## config.mk

```make
export PLATFORM = ihp-sg13g2
export DESIGN_NAME = clock_set_ctrl
export DESIGN_NICKNAME = d
export VERILOG_FILES = /design/src/rtl/clock_set_ctrl.sv
export SDC_FILE = /design/constraint.sdc
export NUM_CORES = 1
export LEC_CHECK = 0
export ABC_AREA = 1
export BUFFER_PORTS_ARGS = -buffer_cell sg13g2_buf_2
export CORE_AREA = 18 18 118 111
export DETAILED_ROUTE_END_ITERATION = 10
export DIE_AREA = 0 0 136 129
export PLACE_DENSITY = 0.8
export SYNTH_ARGS = -nofsm -noshare
export SYNTH_HDL_FRONTEND = slang
export SYNTH_SLANG_ARGS = --single-unit
```

## constraint.sdc

```tcl
create_clock -name clk -period 1.18 [get_ports clk]
set_input_delay 0.118 -clock clk [delete_from_list [all_inputs] [get_ports clk]]
set_output_delay 0.118 -clock clk [all_outputs]
set_load 0.02 [all_outputs]
```

## src/rtl/clock_set_ctrl.sv

```systemverilog
// Front-panel key sequencer for the digital clock: time/alarm editing,
// counter load strobes, alarm arming and the timed alarm ring.
//
// state    | meaning
// ---------+---------------------------------------------------
// RUN      | normal display, ok toggles alarm arming
// SET_HOUR | editing the live hour, ok loads the hour counter
// SET_MIN  | editing the live minute, ok loads the minute counter
// SET_SEC  | editing the live second, ok loads the second counter
// AL_HOUR  | editing the alarm hour, ok stores it and arms the alarm
// AL_MIN   | editing the alarm minute, ok stores it and arms the alarm
// RING     | alarm sounding until dismissed or RING_SEC ticks elapse
module clock_set_ctrl #(
  parameter int unsigned RING_SEC = 60,
  parameter int unsigned HOUR_MAX = 23
) (
  input  logic       clk,
  input  logic       rst_n,
  input  logic       key_mode,
  input  logic       key_inc,
  input  logic       key_dec,
  input  logic       key_ok,
  input  logic       sec_tick,
  input  logic [4:0] cur_hour,
  input  logic [5:0] cur_min,
  input  logic [5:0] cur_sec,
  output logic [2:0] mode,
  output logic [5:0] set_val,
  output logic       set_hour,
  output logic       set_min,
  output logic       set_sec,
  output logic [2:0] alarm_set,
  output logic [5:0] alarm_val,
  output logic [4:0] al_hour,
  output logic [5:0] al_min,
  output logic       alarm_en,
  output logic       ring
);

  typedef enum logic [2:0] {
    RUN      = 3'd0,
    SET_HOUR = 3'd1,
    SET_MIN  = 3'd2,
    SET_SEC  = 3'd3,
    AL_HOUR  = 3'd4,
    AL_MIN   = 3'd5,
    RING     = 3'd6,
    ILLEGAL  = 3'd7
  } state_e;

  localparam logic [5:0] HOUR_MAX_W = 6'(HOUR_MAX);
  localparam logic [5:0] FIELD_MAX_W = 6'd59;
  localparam logic [5:0] RING_SEC_W = 6'(RING_SEC);

  state_e     state_q;
  logic [3:0] key_q, key_prev_q;
  logic [5:0] edit_q;
  logic [5:0] ring_cnt_q;
  logic       set_hour_q, set_min_q, set_sec_q;
  logic [2:0] alarm_set_q;
  logic [4:0] al_hour_q;
  logic [5:0] al_min_q;
  logic       alarm_en_q;
  logic       ring_q;

  logic       ev_mode, ev_inc, ev_dec, ev_ok;
  logic       step_up, step_dn, step;
  logic       is_hour_field;
  logic [5:0] edit_max;
  logic [5:0] edit_step;
  logic [5:0] ring_cnt_inc;
  logic       trigger;

  // key_q holds {ok, dec, inc, mode}; an event is a rise of the registered level
  assign ev_mode = key_q[0] & ~key_prev_q[0];
  assign ev_inc  = key_q[1] & ~key_prev_q[1];
  assign ev_dec  = key_q[2] & ~key_prev_q[2];
  assign ev_ok   = key_q[3] & ~key_prev_q[3];

  assign step_up = ev_inc & ~ev_dec;
  assign step_dn = ev_dec & ~ev_inc;
  assign step    = step_up | step_dn;

  assign is_hour_field = (state_q == SET_HOUR) || (state_q == AL_HOUR);
  assign edit_max      = is_hour_field ? HOUR_MAX_W : FIELD_MAX_W;

  always_comb begin
    edit_step = edit_q;
    if (step_up) begin
      edit_step = (edit_q >= edit_max) ? 6'd0 : edit_q + 6'd1;
    end else if (step_dn) begin
      edit_step = (edit_q == 6'd0) ? edit_max : edit_q - 6'd1;
    end
  end

  assign ring_cnt_inc = ring_cnt_q + 6'd1;

  assign trigger = (state_q == RUN) && alarm_en_q && sec_tick &&
                   (cur_hour == al_hour_q) && (cur_min == al_min_q) &&
                   (cur_sec == 6'd0);

  always_ff @(posedge clk or negedge rst_n) begin
    if (!rst_n) begin
      state_q     <= RUN;
      key_q       <= 4'b0;
      key_prev_q  <= 4'b0;
      edit_q      <= 6'd0;
      ring_cnt_q  <= 6'd0;
      set_hour_q  <= 1'b0;
      set_min_q   <= 1'b0;
      set_sec_q   <= 1'b0;
      alarm_set_q <= 3'b000;
      al_hour_q   <= 5'd0;
      al_min_q    <= 6'd0;
      alarm_en_q  <= 1'b0;
      ring_q      <= 1'b0;
    end else begin
      key_q       <= {key_ok, key_dec, key_inc, key_mode};
      key_prev_q  <= key_q;
      set_hour_q  <= 1'b0;
      set_min_q   <= 1'b0;
      set_sec_q   <= 1'b0;
      alarm_set_q <= 3'b000;

      case (state_q)
        RUN: begin
          if (trigger) begin
            state_q    <= RING;
            ring_q     <= 1'b1;
            ring_cnt_q <= 6'd0;
          end else if (ev_mode) begin
            state_q <= SET_HOUR;
            edit_q  <= {1'b0, cur_hour};
          end else if (ev_ok) begin
            alarm_en_q <= ~alarm_en_q;
          end
        end

        SET_HOUR: begin
          if (ev_mode) begin
            state_q <= SET_MIN;
            edit_q  <= cur_min;
          end else if (ev_ok) begin
            state_q    <= RUN;
            set_hour_q <= 1'b1;
          end else if (step) begin
            edit_q <= edit_step;
          end
        end

        SET_MIN: begin
          if (ev_mode) begin
            state_q <= SET_SEC;
            edit_q  <= cur_sec;
          end else if (ev_ok) begin
            state_q   <= RUN;
            set_min_q <= 1'b1;
          end else if (step) begin
            edit_q <= edit_step;
          end
        end

        SET_SEC: begin
          if (ev_mode) begin
            state_q     <= AL_HOUR;
            edit_q      <= {1'b0, al_hour_q};
            alarm_set_q <= 3'b001;
          end else if (ev_ok) begin
            state_q   <= RUN;
            set_sec_q <= 1'b1;
          end else if (step) begin
            edit_q <= edit_step;
          end
        end

        // alarm_set[0] stays high through the store-strobe cycle in RUN
        AL_HOUR: begin
          if (ev_mode) begin
            state_q     <= AL_MIN;
            edit_q      <= al_min_q;
            alarm_set_q <= 3'b001;
          end else if (ev_ok) begin
            state_q     <= RUN;
            al_hour_q   <= edit_q[4:0];
            alarm_en_q  <= 1'b1;
            alarm_set_q <= 3'b101;
          end else begin
            alarm_set_q <= 3'b001;
            if (step) edit_q <= edit_step;
          end
        end

        AL_MIN: begin
          if (ev_mode) begin
            state_q <= RUN;
          end else if (ev_ok) begin
            state_q     <= RUN;
            al_min_q    <= edit_q;
            alarm_en_q  <= 1'b1;
            alarm_set_q <= 3'b011;
          end else begin
            alarm_set_q <= 3'b001;
            if (step) edit_q <= edit_step;
          end
        end

        RING: begin
          if (ev_mode || ev_ok) begin
            state_q <= RUN;
            ring_q  <= 1'b0;
          end else if (sec_tick) begin
            ring_cnt_q <= ring_cnt_inc;
            if (ring_cnt_inc >= RING_SEC_W) begin
              state_q <= RUN;
              ring_q  <= 1'b0;
            end
          end
        end

        default: begin
          state_q <= RUN;
          ring_q  <= 1'b0;
        end
      endcase
    end
  end

  assign mode      = state_q;
  assign set_val   = edit_q;
  assign alarm_val = edit_q;
  assign set_hour  = set_hour_q;
  assign set_min   = set_min_q;
  assign set_sec   = set_sec_q;
  assign alarm_set = alarm_set_q;
  assign al_hour   = al_hour_q;
  assign al_min    = al_min_q;
  assign alarm_en  = alarm_en_q;
  assign ring      = ring_q;

endmodule

```

==> flow_metrics.tcl, run 1 <==
set metrics [dict create \
    run_status "finished clean" \
    htreeDepth 3 \
    final_layout_size_suffix_gt1_share_pct 29.61 \
    setup_violations 0 \
    mappedNetlistArea_um2 4868 \
    fillers 485 \
    p_clk_share_pct 11.0 \
    timing.reg2reg.worst_path_depth 10 \
    synth.ff_latch_count 42 \
    worst-setup-path-type "reg -> reg" \
    floorplan.tapcells 0 \
    cts.root.buffer_cell "buf_4" \
    io_buffer_count 57 \
    fin_worst_skew_ps 10.05 \
    hold_violations 0 \
    design_power_total_w 0.005684 \
    syn_nets 383 \
    areaGrowthSynthToFinish_pct 26.35 \
    first_global_vias 2796 \
    routedWlPerCell_um 22.99 \
    preCtsSetupSlack_ps -12.47 \
    globalRouteTotalUtil_pct 9.027 \
    cts_num_sinks 42 \
    setup.worst_path.start "mode[0]" \
    synthesis.area_per_instance_um2 13.56 \
    fp.coreArea_um2 9014 \
    cts_tree "built" \
    initial_detailed_routing_violation_count 222 \
    max_slew.worst_pin.slew_ps 242.3 \
    vdd_ir_drop_max_v 0.01349 \
    post-synth-top-count-cell "nand2_1" \
    startpoint_types "flip-flop" \
    route.metal3.wl_um 4956 \
    die_footprint_um2 17540 \
    row_count 24 \
    synthCells 359 \
    top_reg_cell_synth "dfrbpq_1" \
    cts_inserted_buffers 9 \
    synth_sequential_area_ratio_pct 42.27 \
    final_max_slew_viol_count 0 \
    setup_repair_after_global_routing_missed_its_margin "true" \
    grt_pass1_wl_um 17340 \
    hold_path_class "in -> async" \
    min_period_over_period_pct 95.78 \
    clk_latency_worst_skew_pair_ps 230 \
    p_sw_share_pct 36.00 \
    p_leak_nw 208.9 \
    fin_nets 513 \
    power.share.sequential_pct 45.4 \
    yosys_warnings 1 \
    max-slew-margin-rel_pct 90.34 \
    drv_cap 0 \
    initial_core_util_pct 54.01 \
    multi_input_comb_area_um2 2549 \
    r2r_slack_ps 50 \
    grt_antenna_before_repair 0 \
    sequential_cell_area_um2 2068 \
    wirelength_metal2_um 5649 \
    comb_power_share_pct 43.5 \
    final_design_area_no_fill_um2 6151 \
    fp.dieW_um 136 \
    signal_arrival_time_at_the_worst_endpoint_ps 1230 \
    period_needed_ps 1130 \
    netlist.area_leader.share_pct 42.27 \
    globalRouteOverflowTotal 0 \
    dpl-instance-area_um2 5677 \
    path_clk_slew_ps 50 \
    r2r-start "mode[0]" \
    synth_top_cells_by_area "dfrbpq_1 (42%), nand2_1 (11%), nor2_1 (5.5%)" \
    post-synth-top-area-cell "dfrbpq_1" \
    place_congestion 0.5588 \
    fanout_violations 0 \
    detailed_place_hpwl_um 9045 \
    intPower_w 0.003637 \
    postRouteAntennaNets 0 \
    fin_ws_ps 49.85 \
    dr_total_vias 2851 \
    metal4_length_um 685 \
    viasPerCell 5.783 \
    grt_start_max_net_pins 9 \
    worstPathMaxFanout 5 \
    number_of_distinct_library_cell_variants_in_the_gate_level_netlist_after_synthesis 33 \
    buffers_from_clock_root_to_sink_at_most 2 \
    worst-endpoint-required_ps 1280 \
    power_density_nw_per_um2 924.0 \
    die_height_um 129 \
    drt_first_pass_iters 4 \
    synth_commonest_cells "nand2_1 (71), dfrbpq_1 (42), nor2_1 (37)" \
    timing.rr.end "mode[0]" \
    clock.fmax_mhz 884.8 \
    antenna_cells 0 \
    totalNegativeSetupSlack_ps 0 \
    drt-total-wl_um 11340 \
    cp-end-kind "flip-flop" \
    reported_net_switching_power_w 0.002046 \
    num_io_pins 58 \
    remaining_drc_errors 0 \
]
[power groups by stage]
stage                     combinational (W)  clock (W)  sequential [W]
after floorplan                     0.00128          0         0.00276
after global placement              0.00219          0         0.00257
after detailed placement            0.00222          0         0.00257
after CTS                           0.00226   0.000646         0.00255
after global routing                0.00270   0.000707         0.00261
final                               0.00247   0.000627         0.00258
[stage by stage]
step	std cells	hold WS, ps	utilization (%)
6_report	493	133.9	68.24
2_1_floorplan	359	150.2	-
5_1_grt	493	112.0	68.24
3_5_place_dp	459	200.2	62.98
3_3_place_gp	459	198.7	62.98
4_1_cts	480	121.2	65.70
[worst max-delay path, stage by stage, from the launching register on]
cell	delay [ps]
dfrbpq_2	220
nor2_2	110
nand2_2	90
nor2b_2	90
nand2_2	70
nor3_2	80
nand2_2	80
buf_2	100
nand2b_2	40
nand2_2	40
a22oi_1	80
[worst max path at each step]
stage | endpoint | slack, ps | cells after the start
detailed placement | alarm_val[2] | -10 | 11
finish | mode[0] | 50 | 10
global placement | alarm_val[2] | 4 | 11
floorplan | alarm_val[1] | 30 | 11
global route | alarm_val[5] | -40 | 8
CTS | alarm_val[3] | 6 | 7
[cells in the final DEF (no fill, tap or decap), types with 7 or more instances in the layout]
master / netlist / final
o21ai_1: 21 / 21
inv_1: 33 / 36
buf_4: 1 / 9
nand2_2: 10 / 18
nand3_1: 20 / 20
nor2_1: 37 / 34
nor2_2: 11 / 14
a22oi_1: 16 / 16
nand2b_1: 11 / 11
dfrbpq_1: 42 / 36
a21oi_2: 5 / 7
a21oi_1: 22 / 20
buf_2: 2 / 68
buf_1: 6 / 54
inv_2: 4 / 7
nand2_1: 71 / 63
[registers in the layout (all words and copies together) (netlist names)]
register	flops
ring_cnt_q	6
alarm_set	3
key_prev_q	4
mode	3
alarm_en	1
al_min	6
set_sec	1
ring	1
set_hour	1
set_min	1
al_hour	5
alarm_val	6
key_q	4
[cell type report]
| type | count | area share (%) |
|---|---|---|
| multi-input cells | 269 | 41.45 |
| flip-flops and latches | 42 | 33.63 |
| repair buffers | 129 | 18.61 |
| inverters | 38 | 3.658 |
| clock buffers | 9 | 2.124 |
| clock inverters | 6 | 0.5310 |
[layer usage]
metal,vias to the layer above,part of all wire (%),track usage (%)
Metal2,1238,50,22.74
Metal3,127,44,14.34
Metal5,-,0.40,0
Metal4,3,6.0,0
Metal1,1483,-,-
[cells by family (layout without fill, tap and decap cells)]
kind of cell           count (synthesis)  in the layout  share of synthesized area [%]
AND/OR/NAND/NOR                      194            194                          34.44
AO/OA/AOI/OAI                         68             68                          14.19
flip-flops                            42             42                          42.27
buffers and inverters                 48            182                          7.008
XOR/XNOR                               7              7                          2.087
[timing repair]
item	CTS	global route
pin swaps	1	15
endpoints found under the setup margin	1	27
endpoints found under the hold margin	4	0
hold buffers	4	0
resized for setup	0	31
setup buffers	2	13
No activity file was read; power rests on OpenSTA's default activity.
==> run 2: changes to the inputs <==
==> config.mk (replaced) <==
export PLATFORM = ihp-sg13g2
export DESIGN_NAME = clock_set_ctrl
export DESIGN_NICKNAME = d
export VERILOG_FILES = /design/src/rtl/clock_set_ctrl.sv
export SDC_FILE = /design/constraint.sdc
export NUM_CORES = 1
export LEC_CHECK = 0
export BUFFER_PORTS_ARGS = -buffer_cell sg13g2_buf_2
export CORE_AREA = 18 18 116 109
export DETAILED_ROUTE_END_ITERATION = 10
export DIE_AREA = 0 0 134 127
export PLACE_DENSITY = 0.81
export SYNTH_ARGS = -nofsm -noshare
export SYNTH_HDL_FRONTEND = slang
export SYNTH_SLANG_ARGS = --single-unit
==> run 2 against run 1 <==
The run now ends with setup timing unresolved. Largest cell class unchanged. Register-to-register slack worse by 110 ps. Clock power increased by 3%. First-iteration DRC count is 52% higher. Flip-flop and latch count is the same. Combinational power increased by 32%. Fmax down 8.9%. Die area decreased by 3.0%. Sequential power rose by 5%. Via count grew 5.6%. Critical path depth down 2.
==> flow_metrics.tcl, run 2 <==
set metrics [dict create \
    run_status "finished with violations" \
    violations "setup timing" \
    grtUsagemetal4_pct 0.1121 \
    startpoint_types "flip-flop" \
    worst-path-buf-inv 2 \
    routedWlPerCell_um 25.96 \
    busiest_layer "Metal2" \
    globalRouteTotalUtil_pct 9.551 \
    final_layout_size_suffix_gt1_share_pct 29.05 \
    filler_free_cell_count_of_the_finished_design 475 \
    initial_core_util_pct 55.43 \
    signal_arrival_time_at_the_worst_endpoint_ps 1340 \
    fin_worst_skew_ps 8.111 \
    setup_violations 9 \
    max-slew-margin-rel_pct 90.12 \
    io_buffer_count 57 \
    min_period_over_period_pct 105.1 \
    die_footprint_um2 17020 \
    cts_num_sinks 42 \
    remaining_drc_errors 0 \
    globalRoutemetal3Util_pct 13.54 \
    first_global_vias 2782 \
    floorplan.tapcells 0 \
    die_height_um 127 \
    final_design_area_no_fill_um2 6425 \
    netlist.area_leader.share_pct 43.82 \
    fin_ws_ps -60.02 \
    fp.dieW_um 134 \
    drv_cap 0 \
    clock.fmax_mhz 806.4 \
    htreeDepth 3 \
    preCtsSetupSlack_ps -186.2 \
    place_congestion 0.4872 \
    cp-end-kind "flip-flop" \
    max_slew.worst_pin.slew_ps 247.8 \
    dr_total_vias 3011 \
    top_reg_cell_synth "dfrbpq_1" \
    mappedNetlistArea_um2 4696 \
    power_density_nw_per_um2 1032 \
    worst_path_largest_cell_delay_ps 220 \
    synthesis.area_per_instance_um2 15.86 \
    worstPathMaxFanout 6 \
    globalRouteOverflowTotal 0 \
    row_count 23 \
    most_common_cell_after_layout_fill_and_taps_aside "buf_1" \
    period_needed_ps 1240 \
    worst-endpoint-required_ps 1280 \
    post-synth-top-count-cell "dfrbpq_1" \
    number_of_distinct_library_cell_variants_in_the_gate_level_netlist_after_synthesis 32 \
    cts_tree "built" \
    fin_nets 495 \
    buffers_from_clock_root_to_sink_at_most 2 \
    path_clk_slew_ps 50 \
    synth_top_cells_by_area "dfrbpq_1 (44%), mux2_1 (5.4%), o21ai_1 (4.4%)" \
    grt_antenna_before_repair 0 \
    vdd_ir_drop_max_v 0.007890 \
    fp.coreArea_um2 8471 \
    antenna_cells 0 \
    synth_sequential_area_ratio_pct 43.82 \
    yosys_warnings 1 \
    drt-total-wl_um 12330 \
    cts.root.buffer_cell "buf_4" \
    viasPerCell 6.339 \
    mostFrequentLayoutCells "buf_1 (95), buf_2 (78), dfrbpq_1 (33)" \
    grt_util_metal2_pct 26.20 \
    hold_violations 0 \
    worst_path_max_delay_cell "dfrbpq_2" \
    synth.ff_latch_count 42 \
    setup_repair_after_global_routing_missed_its_margin "true" \
    drt_first_pass_iters 5 \
    design_power_total_w 0.006633 \
    numPlacedInstances 439 \
    clk_latency_worst_skew_pair_ps 230 \
    hold_path_class "in -> async" \
    syn_nets 320 \
    final_max_slew_viol_count 0 \
    worst-setup-path-type "reg -> reg" \
    postRouteAntennaNets 0 \
    crit_chain "or3_1 -> nor4_2 -> nand4_1 -> buf_2 -> buf_8 -> a21oi_2 -> nor3_2 -> a21oi_1" \
    areaGrowthSynthToFinish_pct 36.82 \
    timing.critical_path.max_delay_family "simple AND/OR/NAND/NOR gates" \
    grt_start_max_net_pins 9 \
    p_leak_nw 180.1 \
    synthCells 296 \
    detailed_place_hpwl_um 9368 \
    dpl-instance-area_um2 5846 \
    cts_inserted_buffers 9 \
    post-synth-top-area-cell "dfrbpq_1" \
    synth_commonest_cells "dfrbpq_1 (42), nand2_1 (28), o21ai_1 (23)" \
    fanout_violations 0 \
    num_io_pins 58 \
    initial_detailed_routing_violation_count 338 \
    final.hold.worst_slack_ps 133.1 \
    grt_pass1_wl_um 18320 \
]
run 2: cell families (layout without fill, tap and decap cells):
group / after synthesis / in the layout / synth area share (%)
DFF: 42 / 42 / 43.82
and+or+nand+nor: 126 / 126 / 25.70
xor gates and xnor gates: 17 / 17 / 5.256
AOI/OAI and AO/OA: 66 / 66 / 14.44
muxes: 14 / 14 / 5.410
buffers and inverters: 31 / 210 / 5.372
run 2: area by class of cell:
cell class	instances	area, µm²
multi-input cells	223	2495
flip-flops and latches	42	2074
fillers	343	2047
repair buffers	184	1631
clock buffers	9	130.6
inverters	11	61.69
clock inverters	6	32.66
run 2: metrics by stage:
step / util (%) / TNS, ps
floorplan: - / 0
global placement: 69.01 / -1375
detailed placement: 69.01 / -2889
CTS: 72.76 / 0
global route: 75.84 / -1357
finish: 75.84 / -225.4
run 2: worst paths after layout:
kind                            endpoint  depth (start not counted)      from  slack (ps)
setup / recovery                 mode[1]                          8   mode[2]         -60
hold / removal             key_prev_q[3]                          1     rst_n         130
setup reg to reg                 mode[1]                          8   mode[2]         -60
hold reg to reg            key_prev_q[1]                          0  key_q[1]         210
max in group asynchronous     al_hour[1]                          3     rst_n         680
min in group clk           key_prev_q[1]                          0  key_q[1]         210
run 2: layer usage:
metal   vias to the layer above  share of wire (%)  routed length, µm
Metal5                        -               0.47                 58
Metal2                     1363                 50               6171
Metal3                      195                 41               5017
Metal1                     1445                  -                  -
Metal4                        8                8.8               1083
run 2: report_power, final:
| part | switching, W | internal (W) |
|---|---|---|
| Clock | 0.000350 | 0.000296 |
| Combinational | 0.00182 | 0.00145 |
| Sequential | 0.000234 | 0.00249 |
| Total | 0.00240 | 0.00423 |
run 2: worst reg2reg max path, stage delays in order (launching register included):
cell	delay, ps
dfrbpq_2	220
or3_1	180
nor4_2	120
nand4_1	130
buf_2	130
buf_8	90
a21oi_2	80
nor3_2	60
a21oi_1	90
run 2: what timing repair did:
action                                 in CTS  in global routing
endpoints found under the hold margin       4                  0
setup buffers                               5                 12
setup endpoints to repair                  24                 26
pin swaps                                   2                 13
gates resized for setup                    13                 35
hold buffers                                4                  0
==> run 3: changes to the inputs <==
--- a/config.mk
+++ b/config.mk
@@ -6,10 +6,11 @@
 export NUM_CORES = 1
 export LEC_CHECK = 0
 export BUFFER_PORTS_ARGS = -buffer_cell sg13g2_buf_2
-export CORE_AREA = 18 18 116 109
+export CORE_AREA = 18 18 142 132
 export DETAILED_ROUTE_END_ITERATION = 10
-export DIE_AREA = 0 0 134 127
-export PLACE_DENSITY = 0.81
+export DIE_AREA = 0 0 160 150
+export PLACE_DENSITY = 0.61
+export SKIP_LAST_GASP = 1
 export SYNTH_ARGS = -nofsm -noshare
 export SYNTH_HDL_FRONTEND = slang
 export SYNTH_SLANG_ARGS = --single-unit
==> run 3 against run 2 <==
The run still ends with setup timing unresolved. Critical path depth grew 1. Setup slack lost 17 ps. First-iteration DRC count shrank 41%. Clock power shrank 2%. Core utilization shrank 29 points. Routed wire length shrank 3.0%. Sequential power shrank 2%. Power shrank 2.5%. Flip-flop and latch count is the same. Sequential share of layout area grew 0.21 points. Critical endpoint is now mode[2]. Largest power group unchanged.
==> flow_metrics.tcl, run 3 (synthesized netlist as in run 2, its figures left out) <==
set metrics [dict create \
    run_status "finished with violations" \
    violations "setup timing" \
    grt_start_max_net_pins 9 \
    setup.worst_path.start "al_hour[1]" \
    r2r_slack_ps -80 \
    mostFrequentLayoutCells "buf_1 (80), buf_2 (77), dfrbpq_1 (35)" \
    worst_path_max_delay_cell "dfrbpq_2" \
    fp.coreArea_um2 13520 \
    drt_first_pass_iters 4 \
    power_density_nw_per_um2 1014 \
    hold_path_class "in -> async" \
    setup_violations 12 \
    initial_core_util_pct 34.72 \
    dr_total_vias 2722 \
    vdd_ir_drop_max_v 0.01495 \
    die_footprint_um2 24000 \
    fin_nets 483 \
    final_layout_size_suffix_gt1_share_pct 28.73 \
    worst_path_largest_cell_delay_ps 190 \
    cts_inserted_buffers 9 \
    crit_cells 9 \
    cts_num_sinks 42 \
    fillers 836 \
    final_max_slew_viol_count 0 \
    max-slew-margin-rel_pct 90.19 \
    viasPerCell 5.879 \
    grt_pass1_wl_um 18380 \
    drt-total-wl_um 11970 \
    worst-endpoint-required_ps 1290 \
    floorplan.tapcells 0 \
    worst-setup-path-type "reg -> reg" \
    place_congestion 0.5384 \
    cts.root.buffer_cell "buf_4" \
    row_count 29 \
    globalRouteTotalUtil_pct 6.876 \
    routedWlPerCell_um 25.84 \
    antenna_cells 0 \
    setup_repair_after_global_routing_missed_its_margin "true" \
    num_io_pins 58 \
    hold_violations 0 \
    path_clk_slew_ps 50 \
    signal_arrival_time_at_the_worst_endpoint_ps 1370 \
    timing.rr.end "mode[2]" \
    buffers_from_clock_root_to_sink_at_most 2 \
    worstPathMaxFanout 4 \
    preCtsSetupSlack_ps -144.5 \
    timing.reg2reg.worst_path_depth 9 \
    fin_ws_ps -76.84 \
    min_period_over_period_pct 106.5 \
    die_height_um 150 \
    max_slew.worst_pin.slew_ps 245.9 \
    r2r-start "al_hour[1]" \
    period_needed_ps 1257 \
    startpoint_types "flip-flop" \
    htreeDepth 3 \
    timing.critical_path.max_delay_family "buffers and inverters" \
    areaGrowthSynthToFinish_pct 35.70 \
    detailed_place_hpwl_um 9515 \
    globalRouteOverflowTotal 0 \
    fanout_violations 0 \
    most_common_cell_after_layout_fill_and_taps_aside "buf_1" \
    worst-path-buf-inv 4 \
    final.hold.worst_slack_ps 134.5 \
    cts_tree "built" \
    clock.fmax_mhz 795.6 \
    crit_chain "xor2_1 -> nor4_2 -> buf_2 -> nand4_1 -> buf_2 -> buf_8 -> buf_8 -> and2_1 -> a21oi_1" \
    fp.dieW_um 160 \
    initial_detailed_routing_violation_count 198 \
    remaining_drc_errors 0 \
    drv_cap 0 \
    grt_antenna_before_repair 0 \
    fin_worst_skew_ps 7.817 \
    cp-end-kind "flip-flop" \
    clk_latency_worst_skew_pair_ps 240 \
    io_buffer_count 57 \
    p_leak_nw 480.1 \
    postRouteAntennaNets 0 \
    first_global_vias 2798 \
]
[run 3: worst max-delay path by stage]
stage | slack (ps) | endpoint
3_5_place_dp | -140 | ring_cnt_q[2]
5_1_grt | -130 | alarm_val[5]
4_1_cts | -90 | alarm_val[4]
2_1_floorplan | 5 | alarm_val[4]
3_3_place_gp | -100 | alarm_val[2]
6_report | -80 | mode[2]
[run 3: power by group]
| group | switching, W | total, W | internal [W] |
|---|---|---|---|
| clock network | 0.000337 | 0.000632 | 0.000295 |
| logic | 0.00175 | 0.00316 | 0.00141 |
| registers | 0.000187 | 0.00267 | 0.00248 |
[run 3: final cells by class]
class	count	area, µm²	area share (%)
repair buffers	172	1589	24.94
inverters	11	59.88	0.9396
clock buffers	9	130.6	2.050
flip-flops and latches	42	2070	32.49
multi-input cells	223	2489	39.07
clock inverters	6	32.66	0.5125
[run 3: per-layer routing]
layer / GRT usage, % / vias to the layer above / wire length (µm)
Metal1: - / 1418 / -
Metal2: 15.98 / 1239 / 5505
Metal3: 11.97 / 63 / 5892
Metal4: 0.07822 / 2 / 547
Metal5: 0 / - / 20
[run 3: timing repair]
item	CTS	global route
hold buffers	4	0
gates cloned	0	0
endpoints found under the hold margin	4	0
gates resized for setup	18	28
setup buffers	3	6
setup endpoints to repair	26	28
pin swaps	5	9
[run 3: metrics by stage]
stage,instances,cell area (µm²),setup TNS [ps],utilization [%],power [W]
3_3_place_gp,435,5817,-945.8,43.02,0.005554
3_5_place_dp,435,5817,-1996,43.02,0.005566
5_1_grt,463,6372,-1363,47.12,0.006887
2_1_floorplan,296,4727,0,-,0.004436
6_report,463,6372,-512.9,47.12,0.006464
4_1_cts,457,6167,-575.5,45.61,0.006334
